File: src/rtl/ram_burst_reader.sv
// Streams one frame of words from a memory-controller user port (cmd FIFO + FWFT read FIFO)
// to a valid/ready consumer, issuing credit-limited multi-word read commands.
module ram_burst_reader #(
  parameter int DATA_W         = 32,
  parameter int ADDR_W         = 30,
  parameter int BYTES_PER_WORD = 4,
  parameter int BURST_LEN      = 16,
  parameter int FRAME_WORDS    = 76800,
  parameter int RDFIFO_DEPTH   = 64
) (
  input  logic              clk,
  input  logic              rst,
  input  logic              start,
  input  logic              continuous,
  input  logic              abort,
  input  logic [ADDR_W-1:0] base_addr,
  output logic              busy,
  output logic              frame_done,
  output logic              err,
  output logic              cmd_en,
  output logic [5:0]        cmd_bl,
  output logic [ADDR_W-1:0] cmd_addr,
  input  logic              cmd_full,
  output logic              rd_en,
  input  logic [DATA_W-1:0] rd_data,
  input  logic              rd_empty,
  input  logic              rd_overflow,
  output logic              out_valid,
  input  logic              out_ready,
  output logic [DATA_W-1:0] out_data,
  output logic              out_last
);
  localparam int OUT_W = $clog2(RDFIFO_DEPTH) + 1;
  localparam int CNT_W = $clog2(FRAME_WORDS + 1);

  typedef enum logic [1:0] {IDLE, RUN, DRAIN} state_t;
  state_t state, state_d;

  logic [ADDR_W-1:0] addr, eff_addr, step;
  logic [CNT_W-1:0]  remaining, delivered, eff_rem;
  logic [OUT_W-1:0]  outstanding;
  logic [6:0]        len;
  logic              accept, frame_end, wrap, fits, issue, load_last;

  assign busy      = (state != IDLE);
  assign accept    = (state == RUN) && out_valid && out_ready;
  assign frame_end = accept && out_last && !abort;
  assign wrap      = frame_end && continuous;

  // On a continuous wrap the next frame's first command is evaluated against the
  // freshly latched address/count so it can go out on the frame-end edge.
  assign eff_addr  = wrap ? base_addr : addr;
  assign eff_rem   = wrap ? CNT_W'(FRAME_WORDS) : remaining;
  assign len       = (32'(eff_rem) < 32'(BURST_LEN)) ? 7'(eff_rem) : 7'(BURST_LEN);
  assign step      = ADDR_W'(32'(len) * 32'(BYTES_PER_WORD));
  assign fits      = (32'(outstanding) + 32'(len)) <= 32'(RDFIFO_DEPTH);
  assign issue     = (state == RUN) && !abort && (eff_rem != '0) && !cmd_full && !cmd_en && fits;

  // Index of the word being loaded: if the held word leaves this same cycle it is
  // not yet counted in delivered, so add it here.
  assign load_last = (32'(delivered) + 32'(out_valid)) == 32'(FRAME_WORDS - 1);

  always_comb begin
    state_d = state;
    rd_en   = 1'b0;
    case (state)
      IDLE: if (start) state_d = RUN;
      RUN: begin
        rd_en = !rd_empty && (!out_valid || out_ready);
        if (abort)                          state_d = DRAIN;
        else if (frame_end && !continuous)  state_d = IDLE;
      end
      DRAIN: begin
        rd_en = !rd_empty;
        if (outstanding == '0) state_d = IDLE;
      end
      default: state_d = IDLE;
    endcase
  end

  always_ff @(posedge clk or posedge rst) begin
    if (rst) begin
      state       <= IDLE;
      err         <= 1'b0;
      frame_done  <= 1'b0;
      cmd_en      <= 1'b0;
      cmd_bl      <= '0;
      cmd_addr    <= '0;
      addr        <= '0;
      remaining   <= '0;
      delivered   <= '0;
      outstanding <= '0;
      out_valid   <= 1'b0;
      out_data    <= '0;
      out_last    <= 1'b0;
    end else begin
      state       <= state_d;
      err         <= err | rd_overflow;
      frame_done  <= frame_end;
      cmd_en      <= issue;
      outstanding <= outstanding + OUT_W'(issue ? len : 7'd0) - OUT_W'(rd_en);

      if (issue) begin
        cmd_bl    <= 6'(len - 7'd1);
        cmd_addr  <= eff_addr;
        addr      <= eff_addr + step;
        remaining <= eff_rem - CNT_W'(len);
      end else if (wrap) begin
        addr      <= base_addr;
        remaining <= CNT_W'(FRAME_WORDS);
      end

      if (wrap)        delivered <= '0;
      else if (accept) delivered <= delivered + CNT_W'(1);

      if (state == IDLE && start) begin
        addr        <= base_addr;
        remaining   <= CNT_W'(FRAME_WORDS);
        delivered   <= '0;
        outstanding <= '0;
      end

      // Words popped while draining (or on the abort cycle) are dropped.
      if (state == RUN && !abort) begin
        if (rd_en) begin
          out_valid <= 1'b1;
          out_data  <= rd_data;
          out_last  <= load_last;
        end else if (accept) begin
          out_valid <= 1'b0;
          out_last  <= 1'b0;
        end
      end else begin
        out_valid <= 1'b0;
        out_last  <= 1'b0;
      end
    end
  end
endmodule

File: config.mk
export PLATFORM = ihp-sg13g2
export DESIGN_NAME = ram_burst_reader
export DESIGN_NICKNAME = d
export VERILOG_FILES = /design/src/rtl/ram_burst_reader.sv
export SDC_FILE = /design/constraint.sdc
export NUM_CORES = 1
export LEC_CHECK = 0
export ABC_CLOCK_PERIOD_IN_PS = 4000
export BUFFER_PORTS_ARGS = -buffer_cell sg13g2_buf_2
export CAP_MARGIN = 20
export CORE_UTILIZATION = 38
export DETAILED_ROUTE_END_ITERATION = 10
export PLACE_DENSITY = 0.69
export SLEW_MARGIN = 20
export SYNTH_ARGS = -nofsm -noshare
export SYNTH_HDL_FRONTEND = slang
export SYNTH_SLANG_ARGS = --single-unit
File: constraint.sdc
create_clock -name clk -period 4 [get_ports clk]
set_input_delay 0.2 -clock clk [delete_from_list [all_inputs] [get_ports clk]]
set_output_delay 0.2 -clock clk [all_outputs]
set_load 0.005 [all_outputs]
## Word level (Yosys, flattened, before mapping)

Cells that the tools add are included.
W data, S select, Z words.

| operators by class | value |
|---|---|
| add/subtract/negate cells | 8 |
| magnitude comparators | 2 |
| equality and inequality tests | 7 |
| multiplexer cells | 23 |
| bitwise gates (word level) | 1 |
| reduce and logical (&&, ||, !) cells | 27 |

Operators by type and width:

| cell | number |
|---|---|
| $mux W17 | 6 |
| $mux W30 | 3 |
| $add A30 B9 Y30 | 1 |
| $mux W7 | 3 |
| $add A17 B1 Y18 | 1 |
| $eq A18 B17 Y1 const B | 1 |
| $add A17 B1 Y17 const B | 1 |
| $lt A17 B5 Y1 const B | 1 |
| $reduce_bool A17 Y1 | 1 |
| $sub A17 B7 Y17 | 1 |
| $logic_and A1 B1 Y1 | 13 |
| $add A7 B7 Y8 | 1 |
| $le A8 B7 Y1 const B | 1 |
| $mux W2 | 4 |
| $add A7 B7 Y7 | 1 |
| $logic_not A7 Y1 | 1 |
| $sub A7 B1 Y7 | 1 |
| $logic_not A1 Y1 | 6 |
| $pmux W2 S3 | 1 |
| $sub A6 B1 Y6 const B | 1 |
| $mux W1 | 5 |
| $ne A2 B2 Y1 const B | 2 |
| $ne A3 B2 Y1 const B | 1 |
| $ne A3 B3 Y1 const B | 1 |
| other kinds (10) | 10 |

| storage, ports and cells | value |
|---|---|
| bits in registers | 146 |
| input bits | 71 |
| output and inout port bits | 75 |
| logic and storage cells | 81 |

## Longest topological paths before layout

Gate-level depths: netlist (run 1).

| logic depth | value |
|---|---|
| depth in word-level cells | 16 |
| gate-level depth with buffers | 18 |
| gate-level depth less buffers | 13 |

## Least setup slack after synthesis (run 1)

OpenSTA, ideal clock, no wires.

| timing | value |
|---|---|
| path type | flip-flop to flip-flop |
| from | reg state[1] |
| to | reg addr[29] |
| arrival | 2.361 ns |
| data required time | 3.862 ns |
| path slack | 1.501 ns |
| stages on the path, launching flop included | 19 |
| clock period less this slack | 2.499 ns |
| cells stage by stage | dfrbpq_1 nand2b_2 or4_1 buf_2 nand4_1 nand4_1 a221oi_1 o21ai_1 buf_2 a221oi_1 buf_2 nand3_1 buf_4 nor3_2 and2_1 buf_2 nor2b_2 o21ai_1 a221oi_1 |

| on the way | value |
|---|---|
| word-level cells in the longest chain between the ends | 14 |
| elaborated cells between the ends (all ways) | 23 |
| those cells by class | add/sub: 2; order compare: 2; eq/ne: 1; mux: 5; reduce/logical: 13 |

Ends and longest elaborated chain:

| what | RTL line | RTL |
|---|---|---|
| start: declaration | 37 | `state_t state, state_d;` |
| start signal: assignment | 97 | `state <= state_d;` |
| $eq A2 B1 Y1 | 46, 57 |  |
| $logic_and A1 B1 Y1 (2 in a row) | 46 | `assign accept = (state == RUN) && out_valid && out_ready;` |
| $logic_and A1 B1 Y1 (2 in a row) | 47 | `assign frame_end = accept && out_last && !abort;` |
| $logic_and A1 B1 Y1 | 48 | `assign wrap = frame_end && continuous;` |
| $mux W17 | -- |  |
| $lt A17 B5 Y1 or $reduce_bool A17 Y1 (tied branches) | 54, 57 |  |
| $mux W7 or $logic_and A1 B1 Y1 (tied branches) | 54, 57 |  |
| $add A7 B7 Y8 or $logic_and A1 B1 Y1 (tied branches) | 56, 57 |  |
| $le A8 B7 Y1 or $logic_and A1 B1 Y1 (tied branches) | 56, 57 |  |
| $logic_and A1 B1 Y1 | 57 | `assign issue = (state == RUN) && !abort && (eff_rem != '0) && !cmd_full && !cmd_en && fits;` |
| $mux W30 | 103 | `if (issue) begin` |
| $mux W30 (*) | 116 | `if (state == IDLE && start) begin` |
| end signal: assignment | 106 | `addr <= eff_addr + step;` |
| end signal: assignment | 109 | `addr <= base_addr;` |
| end signal: assignment | 117 | `addr <= base_addr;` |
| end: declaration | 39 | `logic [ADDR_W-1:0] addr, eff_addr, step;` |

Every way passes the cells marked *; elsewhere a longest branch is shown, timed or not.
A chain may end at the register's enable or synchronous reset.

## Worst setup path in the final report (run 1)

| timing | value |
|---|---|
| from | reg out_valid |
| to | reg addr[29] |

| on the way | value |
|---|---|
| word-level cells in the longest chain between the ends | 13 |
| elaborated cells between the ends (all ways) | 19 |
| those cells by class | add/sub: 2; order compare: 2; mux: 5; reduce/logical: 10 |

Ends and longest elaborated chain:

| what | RTL line | RTL |
|---|---|---|
| start: declaration | 28 | `output logic out_valid,` |
| start signal: assignment | 93 | `out_valid <= 1'b0;` |
| start signal: assignment | 126 | `out_valid <= 1'b1;` |
| start signal: assignment | 130 | `out_valid <= 1'b0;` |
| $logic_and A1 B1 Y1 (*) (2 in a row) | 46 |  |
| $logic_and A1 B1 Y1 (*) (2 in a row) | 47 |  |
| $logic_and A1 B1 Y1 (*) | 48 |  |
| $mux W17 | -- |  |
| $lt A17 B5 Y1 or $reduce_bool A17 Y1 (tied branches) | 54, 57 |  |
| $mux W7 or $logic_and A1 B1 Y1 (tied branches) | 54, 57 |  |
| $add A7 B7 Y8 or $logic_and A1 B1 Y1 (tied branches) | 56, 57 |  |
| $le A8 B7 Y1 or $logic_and A1 B1 Y1 (tied branches) | 56, 57 |  |
| $logic_and A1 B1 Y1 | 57 |  |
| $mux W30 (*) | 103 |  |
| $mux W30 (*) | 116 |  |

Marked as above.

==> reports/results.txt, run 1 <==
The initial antenna violation count came out at 0. Data on the critical path arrives at its endpoint at 3.52 ns. The share of total power dissipated in the clock network is 27.9%. Of the cells placed in the final design, the portion with a size suffix greater than 1 is 16.5%.

The tree is rooted in a buf_8. For the power share of the combinational group, the log shows 24.6%. In this run the worst setup path begins at out_valid$_DFFE_PP0P_.

The setup-violating endpoint count in the final report came out at 0. The overall routed net length was 35800 um; the yosys synthesis warning count was 1. The final layout contains 1295 nets. The logs give 0.0153 mm2 for the synthesized cell area and 145 for the number of clock sinks seen by CTS.

The Metal4 wire length was 1090 um; the slew at the pin with the worst max-slew slack was 0.531 ns. The iteration-0 DRC count of the detailed router was 469. The leakage power summed over all cells was 1390 nW; the summed negative setup slack over all endpoints was 0 ns.

The first detailed-routing pass took 4 iterations. The tapcell count is 0. The netlist uses 34 different library cells. The checks that failed: fanout limit.

The smallest setup slack after layout is 0.701 ns. The power density over cell area is 326 mW/mm2, and the reported max-cap violation count is 0. The tools report the startpoint kind of the worst setup timing path as a flip-flop.

Counting along the longest clock path gives a buffer depth of 3. After detailed routing, the Metal3 layer carries 15700 um of wire. The post-route fraction of the period consumed by the critical path was 82.5%; the synthesis-to-layout area growth was 24.3%. The post-DP HPWL was 26400 um. The total net switching power was 1.56 mW; the peak fanout along the critical path was 8. Post-CTS timing repair inserted 0 buffers for setup. In the final routing, the length of wire on Metal2 measures 19000 um.

In this run the core area contains 52 standard-cell rows. The tools report the remaining antenna violation count after routing as 0. For the worst-case vdd ir drop, the log shows 0.00668 V. For the global-route total usage across every layer, the log shows 8.37%.

Clock-pin slew was measured on the worst setup and hold paths at 0.03 ns. The count of final hold-check violations is 0. Static timing analysis puts the maximum clock frequency at 303 MHz.

The max-fanout violation count is 1. Setup repair after global routing left no endpoint under its margin. The power share of the sequential group was 47.5%; the count of input and output buffers was 145. The worst slack at placement was 0.749 ns; the post-route DRC violation count was 0. Each instance of the synthesized netlist takes up on average 15.8 um2.

The worst pin sits at a relative slew slack of 78.8%. The path type of the worst min-delay path was in2reg. The floorplan step set the die height to 236 um.

Clock latency on the worst-skew pair, taken at its later pin, is 0.38 ns. For the largest clock skew in the final design, the log shows 0.0141 ns. During I/O placement, the number of pins put on the boundary was 146. For this run, the register share of the synthesized area comes to 46.4%. Net switching is 25.2% of the power. The logs give 49 for the clock buffer count from CTS and 4.64 mW for the total internal power.

The number of global-route vias before repair was 8009. The tools report the wire length of the first global-routing pass as 54700 um. Dividing the detail-routed wire length by the instance count gives 28.9 um.

After technology mapping, the gate count stands at 971. The H-tree generated during clock tree synthesis spans 5 levels. By startpoint and endpoint, the worst setup path is classified as reg2reg.

The detail-routed via count per cell was 6.37; the starting density of the core was 38.9%. TritonCTS built the clock tree. The die area is 0.0556 mm2, and the filler cell count in the final layout is 2291. The tools report the start point of the worst hold path as base_addr[21]. The number of nets produced by synthesis is 1042.

After floorplanning, the core was sized to cover 0.0393 mm2. The number of max-slew violations in the final report is 0, and the register bit count reported by yosys is 145. Entering global routing, the biggest net connects 17 pins.

The worst path needs 3.30 ns of the cycle, external delays included. The worst setup path is captured at a flip-flop. For the count of antenna diodes in the layout, the log shows 0. Count of vias placed by the detailed router: 7879.

Routability-driven placement finished with a final weighted congestion of 0.495. The width of the chip was 236 um; the leftover overflow at the end of global routing was 0. The worst register-to-register path begins at out_valid$_DFFE_PP0P_. At the worst endpoint, the required time is 4.22 ns. The flow ran to the end, but the final reports show violations.
-- critical path, stage by stage, from the launching register on --
cell and delay, ns:
dfrbpq_1 0.24, nand2_2 0.12, or4_1 0.35, buf_1 0.21, and2_1 0.14, a221oi_1 0.22, mux2_1 0.18, o21ai_1 0.14
a221oi_1 0.30, nand3_1 0.32, buf_1 0.17, nor3_2 0.22, and2_1 0.19, nor2b_2 0.15, o21ai_1 0.07, a221oi_1 0.13
-- routing by layer --
layer / global-route usage, % / share of wire (%) / vias up
Metal2: 21.0 / 53 / 3645
Metal4: 0.0862 / 3.0 / 0
Metal5: 0 / 0 / -
Metal1: - / - / 4022
Metal3: 13.2 / 44 / 212
-- area by class of cell --
type / instances / area, um2 / area share [%]
clock buffer: 49 / 1500 / 7.90
clock inverter: 15 / 81.6 / 0.429
inverter: 31 / 169 / 0.887
multi-input combinational: 719 / 7470 / 39.3
sequential: 145 / 7100 / 37.3
timing repair buffer: 278 / 2700 / 14.2
-- registers in the layout, indices dropped and copies added (netlist names), 2 cells and up --
register	cells
remaining	17
outstanding	7
addr	30
cmd_addr	30
cmd_bl	5
out_data	32
delivered	17
state	2
-- cells by family (layout without fill, tap and decap cells) --
logic type | after synthesis | count (layout) | synth area share [%]
simple gates | 386 | 386 | 22.4
buf+inv | 107 | 373 | 4.80
mux | 72 | 72 | 8.53
flops | 145 | 145 | 46.4
xor+xnor | 34 | 34 | 3.22
compound gates | 227 | 227 | 14.6
-- path summary, 6_finish.rpt --
path	depth (start not counted)	slack, ns	to
max in group asynchronous	6	2.71	addr[29]$_DFF_PP0_
setup / recovery	15	0.70	addr[29]$_DFF_PP0_
hold / removal	3	0.03	addr[21]$_DFF_PP0_
min in group asynchronous	2	0.22	out_data[22]$_DFFE_PP0P_
setup reg to reg	15	0.70	addr[29]$_DFF_PP0_
hold reg to reg	2	0.30	cmd_addr[18]$_DFFE_PP0P_
-- cell usage after synthesis (all sizes together) --
cell type  count  area share (%)
nor3          30             1.9
or4            4            0.38
nand3b         6            0.50
a22oi         14            0.99
nand2         69             3.3
or3            5            0.41
a21oi         99             5.9
o21ai         78             4.6
nand4         29             2.1
nor2         101             4.8
or2           13            0.77
and3           6            0.50
a21o          26             2.2
nor4           7            0.64
nand2b        24             1.5
and2          34             2.0
mux2          72             8.5
buf           76             3.7
nand3         41             2.4
dfrbpq       145              46
inv           31             1.1
a221oi        10            0.95
xnor2         21             2.0
xor2          13             1.2
and4           6            0.57
nor2b         11            0.68
-- power groups by stage --
stage          registers (mW)  clock network [mW]  logic (mW)
6_report                 2.95                1.73        1.52
5_1_grt                  2.99                1.81        1.69
4_1_cts                  2.94                1.74        1.52
3_5_place_dp             2.95                   0        1.48
3_3_place_gp             2.94                   0        1.46
2_1_floorplan            2.90                   0       0.951
-- placed cells by master, fill, tap and decap left out, types with 33 or more instances in the layout --
master	count
o21ai_1	78
mux2_1	72
a21oi_1	98
nand2_1	67
inv_1	46
nor2_1	101
buf_1	87
dfrbpq_1	145
buf_8	33
dlygate4sd3_1	46
and2_1	34
nand3_1	41
buf_2	145
-- through the flow --
step | total power [mW] | std cells | hold slack, ns | area [um2] | util [%]
2_1_floorplan | 3.85 | 971 | 0.268 | 15300 | -
6_report | 6.20 | 1237 | 0.0307 | 19000 | 48.4
3_5_place_dp | 4.43 | 1127 | 0.292 | 16700 | 42.4
3_3_place_gp | 4.40 | 1127 | 0.291 | 16700 | 42.4
5_1_grt | 6.49 | 1237 | 0.0112 | 19000 | 48.4
4_1_cts | 6.20 | 1228 | 0.000660 | 18900 | 48.0
-- repair_timing --
item / 4_1_cts / 5_1_grt
resized for setup: 0 / 0
hold buffers: 37 / 9
endpoints found under the hold margin: 37 / 9
(Power assumes the default switching activity.)
==> inputs of run 2 (changes only) <==
Settings changed: ABC_CLOCK_PERIOD_IN_PS 4000 to 3400.
Clock period 4 ns to 3.4 ns, I/O delays scaled along.
==> reports/results.txt, run 2 (same netlist as run 1, synthesis figures left out) <==
Path type of the worst min-delay path: in2reg. The layout has 2216 filler cells. The logs give 0 for the number of max-slew violations in the final report and 5 for the depth of the CTS H-tree. Based on the critical path, the design can be clocked at up to 327 MHz. Prior to clock tree synthesis, the placed netlist has a worst setup slack of 0.267 ns. The worst hold path was traced through 3 stages. In the layout the commonest cells are buf_2, dfrbpq_1, nor2_1.

The share of cells above drive strength 1 was 16.7%; the count of final hold-check violations was 0. Of all nets on the critical path, the largest fanout is 8. The number of buffers on the longest clock path was 3. The leading cell type in the layout, fill and taps excluded is buf_2.

The post-detailed-placement cell area was 0.0167 mm2. The largest registers in the layout are out_data x32, addr x30, cmd_addr x30. The max-fanout violation count is 1. Cells fill 48.9% of the core in the end. For the worst-skew pair, the clock arrives at the later sink with an insertion delay of 0.37 ns. The run gives 0 as the setup-violating endpoint count in the final report. The first global-routing pass estimated 54200 um of wire. For the final instance area, the log shows 0.0192 mm2. The worst path meets setup with 0.343 ns of slack.

The critical path ends at addr[18]$_DFF_PP0_. Tracing the worst setup path back leads to its startpoint at remaining[4]$_DFF_PP0_. The count of pins on the block boundary was 146. The post-route minimum period was 3.06 ns; the cell total after placement was 1124. The logs give 0 for the leftover overflow at the end of global routing and 5 for the count of TritonRoute iterations in the first routing pass. For the worst setup path, the data required time is 3.64 ns. The tools report the overall routed net length as 34900 um. Across the routed clock network, the largest skew measured is 0.0140 ns. The register clock-pin slew on the reported worst setup and hold paths is 0.03 ns, and the worst reg2reg path depth is 14.

The worst hold-check slack is 0.0250 ns, and the final weighted congestion in routability-driven placement is 0.496. The first routing iteration left 369 violations. Wire segments on Metal3 add up to 15800 um in the final route. Worst-case vdd ir drop: 0.00972 V. The die is 236 um wide.

The endpoint identified for the worst register-to-register timing path is addr[18]$_DFF_PP0_. Final net count: 1307. From synthesis to final layout, the design area changed by 25.6%. For the number of clock sinks seen by CTS, the log shows 145. The run gives 8184 as the number of global-route vias before repair. The post-cts resize count came out at 0. The post-route DRC violation count came out at 0. TritonCTS created 49 clock buffers. The setup slack of the worst register-to-register path came out at 0.34 ns. The Metal4 wire length was 658 um; the number of cells in the finished layout apart from fillers was 1249. After detailed routing, the number of vias per cell comes to 6.40. Flip-flop count of the largest register after layout: 32. The reported max-cap violation count is 0, and the cell row count is 52. The tools report the leakage power summed over all cells as 1400 nW. The worst setup path is captured at a flip-flop.

The register with the most flip-flops was out_data. The slew at the pin with the worst max-slew slack is 0.492 ns. The flow ran to the end, but the final reports show violations. Once detailed placement completed, the half-perimeter wirelength came to 25800 um. The die is 236 um tall.

The count of antenna diodes in the layout was 0. TritonCTS built the clock tree. The tools report the tapcell count as 0. Data on the critical path arrives at its endpoint at 3.29 ns. The final reports fail on fanout limit. The core region is 0.0393 mm2. The die covers 0.0556 mm2.

The tree is rooted in a buf_8. Global routing consumed, over all layers together, 8.23% of the routing resources. The normalized max-slew margin was 80.4%; the count of input and output buffers was 145. The count of vias placed by the detailed router came out at 7994. The worst setup path is launched from a flip-flop.

For the remaining antenna violation count after routing, the log shows 0. The startpoint identified for the worst register-to-register timing path is remaining[4]$_DFF_PP0_. By startpoint and endpoint, the worst setup path is classified as reg2reg. The Metal2 wire length was 18400 um; the largest net degree at the start of global routing was 17. The final critical path takes up 89.9% of the cycle. The worst hold path begins at base_addr[17].

The logs give 0 for the initial antenna violation count and 38.9% for the starting density of the core. The power density over cell area was 379 mW/mm2; the mean routed wirelength per cell was 27.9 um.
==> run 2: changes by cell type in the layout (fill, tap and decap cells not counted) <==
| cell | change |
|---|---|
| buf_4 | +1 |
| buf_1 | -3 |
| dlygate4sd3_1 | +11 |
| buf_2 | +3 |
==> run 2: worst min path at each step <==
stage | endpoint | slack, ns
6_report | addr[17]$_DFF_PP0_ | 0.03
5_1_grt | addr[17]$_DFF_PP0_ | 0.004
4_1_cts | addr[25]$_DFF_PP0_ | 0.005
3_5_place_dp | cmd_bl[4]$_DFFE_PP0P_ | 0.29
3_3_place_gp | cmd_bl[4]$_DFFE_PP0P_ | 0.29
2_1_floorplan | frame_done$_DFF_PP0_ | 0.24
==> run 2: repair_timing <==
item                                    CTS  global route
setup buffers                             0             4
hold buffers                             57             0
endpoints found under the hold margin    57             0
endpoints found under the setup margin    0             5
==> run 2: metrics by stage <==
stage               total power, mW  setup TNS, ns
floorplan                      4.53              0
global placement               5.17              0
detailed placement             5.20              0
CTS                            7.29              0
global route                   7.63       -0.00456
finish                         7.28              0
==> run 2: cell type report <==
cell class	instances	area [um2]	area share (%)
clock buffers	49	1500	7.82
clock inverters	15	81.6	0.425
inverters	31	169	0.878
multi-input cells	719	7470	38.9
flip-flops and latches	145	7100	36.9
repair buffers	290	2900	15.1
==> run 2: routing by layer <==
metal / global-route usage [%] / vias to the layer above / part of all wire (%)
Metal1: - / 4046 / -
Metal2: 20.3 / 3786 / 53
Metal3: 13.3 / 158 / 45
Metal4: 0 / 4 / 1.9
Metal5: 0 / - / 0.072
==> run 2: power breakdown <==
part | switching [mW] | internal, mW | total [mW]
registers | 0.284 | 3.18 | 3.47
clock network | 0.623 | 1.41 | 2.03
logic | 0.913 | 0.873 | 1.79
==> run 2: worst max-delay path: stages (launching register included) <==
cell and delay (ns):
dfrbpq_1 0.21, nor4_1 0.18, nand4_1 0.22, nor3_2 0.23, nand4_1 0.21, a221oi_1 0.27
o21ai_1 0.21, a221oi_1 0.30, buf_1 0.21, and4_1 0.20, buf_1 0.18, nor2b_1 0.25
nand3_1 0.13, o21ai_1 0.06, a21oi_1 0.08
==> inputs of run 3 (changes only) <==
Settings changed: CAP_MARGIN 20 to 10, PLACE_DENSITY 0.69 to 0.58, SETUP_SLACK_MARGIN set to 0.05.
==> reports/results.txt, run 3 (same netlist as run 1, synthesis figures left out) <==
For the worst setup path, the data required time is 3.64 ns. After filler insertion, the fill cell instance count of the layout stands at 2281. The min-delay analysis places its worst path in the category in2reg. Buffer type at the clock tree root: buf_8. 146 I/O pins were placed. The peak clock frequency supported by timing is 330 MHz, and the count of final hold-check violations is 0. The count of TritonRoute iterations in the first routing pass is 4. For hold timing, the worst endpoint is addr[16]$_DFF_PP0_. The flow inserted 0 tap cells. In the final layout, the registers with the most flip-flops are out_data x32, addr x30, cmd_addr x30.

The global-route total usage across every layer is 8.35%, and the count of input and output buffers is 145. The post-route fraction of the period consumed by the critical path was 89.0%. The cell row count came out at 52. Clock-pin slew was measured on the worst setup and hold paths at 0.03 ns.

Tracing the worst setup path back leads to its startpoint at state[1]$_DFFE_PP0P_. In the final routing, the length of wire on Metal2 measures 17500 um. After routing, the total negative slack on setup checks comes to 0 ns.

The setup path with the least slack is of type reg2reg. The detail route stage leaves a number of antenna-violating nets equal to 0. The longest clock path from root to sink contains 3 buffers. For the initial antenna violation count, the log shows 0. At the end of routability-driven placement, the weighted congestion stood at 0.512. The floorplan step set the die height to 236 um. Leaving out fill and tap cells, the most frequent cell in the layout is buf_2.

The number of antenna diodes in the final layout is 0. The leftover overflow at the end of global routing came out at 0. Clock buffer count from CTS: 49. The top cell types in the final layout, fill and taps aside, are buf_2, dfrbpq_1, nor2_1. Across the run, the number of max-cap violations was 0.

The tools report the endpoint of the worst register-to-register path as remaining[11]$_DFF_PP0_. Power spread over the standard cell area amounts to 377 mW/mm2. The final reports fail on fanout limit.

The leakage power summed over all cells was 1380 nW; the max-fanout violation count was 1. The detail-routed via count per cell is 6.25, and the synthesis-to-layout area growth is 26.0%. For the pin with the worst max-slew slack, the measured transition is 0.494 ns. The largest net degree at the start of global routing was 17. Data arrives at the worst endpoint at 3.27 ns.

The tools report the Metal4 wire length as 819 um. In the routed design, unresolved DRC markers number 0. The logs give 0.0556 mm2 for the die area and 0.00826 ns for the largest clock skew in the final design. The number of max-slew violations in the final report was 0; the count of vias placed by the detailed router was 7839.

Wire segments on Metal3 add up to 16700 um in the final route. The run gives 8223 as the number of global-route vias before repair. On the worst path, the slowest cell contributes a delay of 0.28 ns.

The post-DP HPWL is 26400 um. The H-tree generated during clock tree synthesis spans 5 levels. The number of instances on the worst hold path is 3. Iteration-0 DRC count of the detailed router: 476. Traced cell by cell, the critical path runs through nand2b_2 -> or4_1 -> buf_1 -> nand3_1 -> a221oi_1 -> mux2_1 -> a221oi_1 -> o21ai_1 -> nor2_1 -> nand2b_1 -> nor2_1 -> and2_1 -> nor2b_1 -> nand3b_1. The slowest stage of the critical path belongs to the cell or4_1. The origin of the critical flop-to-flop path is state[1]$_DFFE_PP0P_.

Of all nets on the critical path, the largest fanout is 8. The wire length of the first global-routing pass is 54600 um. The worst-case vdd ir drop was 0.00647 V; the flip-flop count of the largest register after layout was 32. The tools report the register area as 0.00710 mm2. For flop-to-flop paths, the worst setup slack is 0.37 ns. The tools report the nature of the critical path endpoint as a flip-flop. The final net count was 1313; the placeable core region was 0.0393 mm2. The run finished, with violations left. The tree built by TritonCTS fans out to 145 sinks. On the final layout, the worst hold slack is 0.0277 ns. Setup repair after global routing left no endpoint under its margin. The tools report the start point of the worst hold path as base_addr[16].

Post-cts resize count: 0. The post-route minimum period is 3.03 ns, and the setup-violating endpoint count in the final report is 0. TritonCTS built the clock tree.

Footprint of the multi-input gates: 0.00747 mm2. The worst setup path is launched from a flip-flop. The starting density of the core was 38.9%; the mean routed wirelength per cell was 27.8 um.

The register with the most flip-flops in the final layout is out_data. The width of the chip was 236 um. Wires add up to 34900 um. The worst reg2reg path depth was 14; the insertion delay to the later sink of the worst-skew pair was 0.37 ns.

The worst pin sits at a relative slew slack of 80.3%. Cells with a size suffix above 1 make up 16.4% of the layout.
[run 3: changes by cell type in the layout (fill, tap and decap cells not counted)]
cell	before	now
buf_1	84	89
dlygate4sd3_1	57	60
buf_2	148	147
buf_4	1	0
[run 3: worst max path at each step]
stage / endpoint / slack [ns] / cells past startpoint
final: remaining[11]$_DFF_PP0_ / 0.37 / 14
after global routing: addr[29]$_DFF_PP0_ / 0.07 / 13
after CTS: addr[29]$_DFF_PP0_ / 0.40 / 14
after detailed placement: addr[29]$_DFF_PP0_ / 0.39 / 14
after global placement: addr[29]$_DFF_PP0_ / 0.47 / 14
after floorplan: addr[0]$_DFF_PP0_ / 0.55 / 1
[run 3: stage by stage]
step                util, %  instances  power, mW  area, um2  setup slack (ns)
floorplan                 -        971       4.53      15300             0.549
global placement       42.5       1131       5.20      16700             0.473
detailed placement     42.5       1131       5.20      16700             0.390
CTS                    49.0       1255       7.32      19300             0.398
global route           49.0       1255       7.65      19300            0.0730
finish                 49.0       1255       7.28      19300             0.374
[run 3: area by class of cell]
class,instances,area share [%]
Timing Repair Buffer,296,15.3
Clock buffer,49,7.80
Clock inverter,15,0.423
Sequential cell,145,36.8
Multi-Input combinational cell,719,38.7
Inverter,31,0.875
[run 3: where the power goes]
group / switching, mW / total [mW] / internal [mW]
clock network: 0.644 / 2.05 / 1.41
registers: 0.281 / 3.46 / 3.18
logic: 0.890 / 1.77 / 0.876
total: 1.81 / 7.28 / 5.47
[run 3: critical path, delay by kind of cell (launching register included)]
| kind | cells | cell delay, ns |
|---|---|---|
| flip-flops | 1 | 0.21 |
| buffers and inverters | 1 | 0.23 |
| AND/OR/NAND/NOR | 9 | 1.47 |
| multiplexers | 1 | 0.24 |
| AO/OA/AOI/OAI | 3 | 0.75 |
[run 3: layer usage]
metal   track usage, %  up-vias  part of all wire (%)
Metal5               0        -                 0.017
Metal3            14.0      138                    48
Metal1               -     4044                     -
Metal4          0.0157        2                   2.3
Metal2            19.9     3655                    50
[run 3: repair_timing]
action                    CTS  global route
hold buffers               60             0
setup buffers               0             0
hold endpoints to repair   60             0
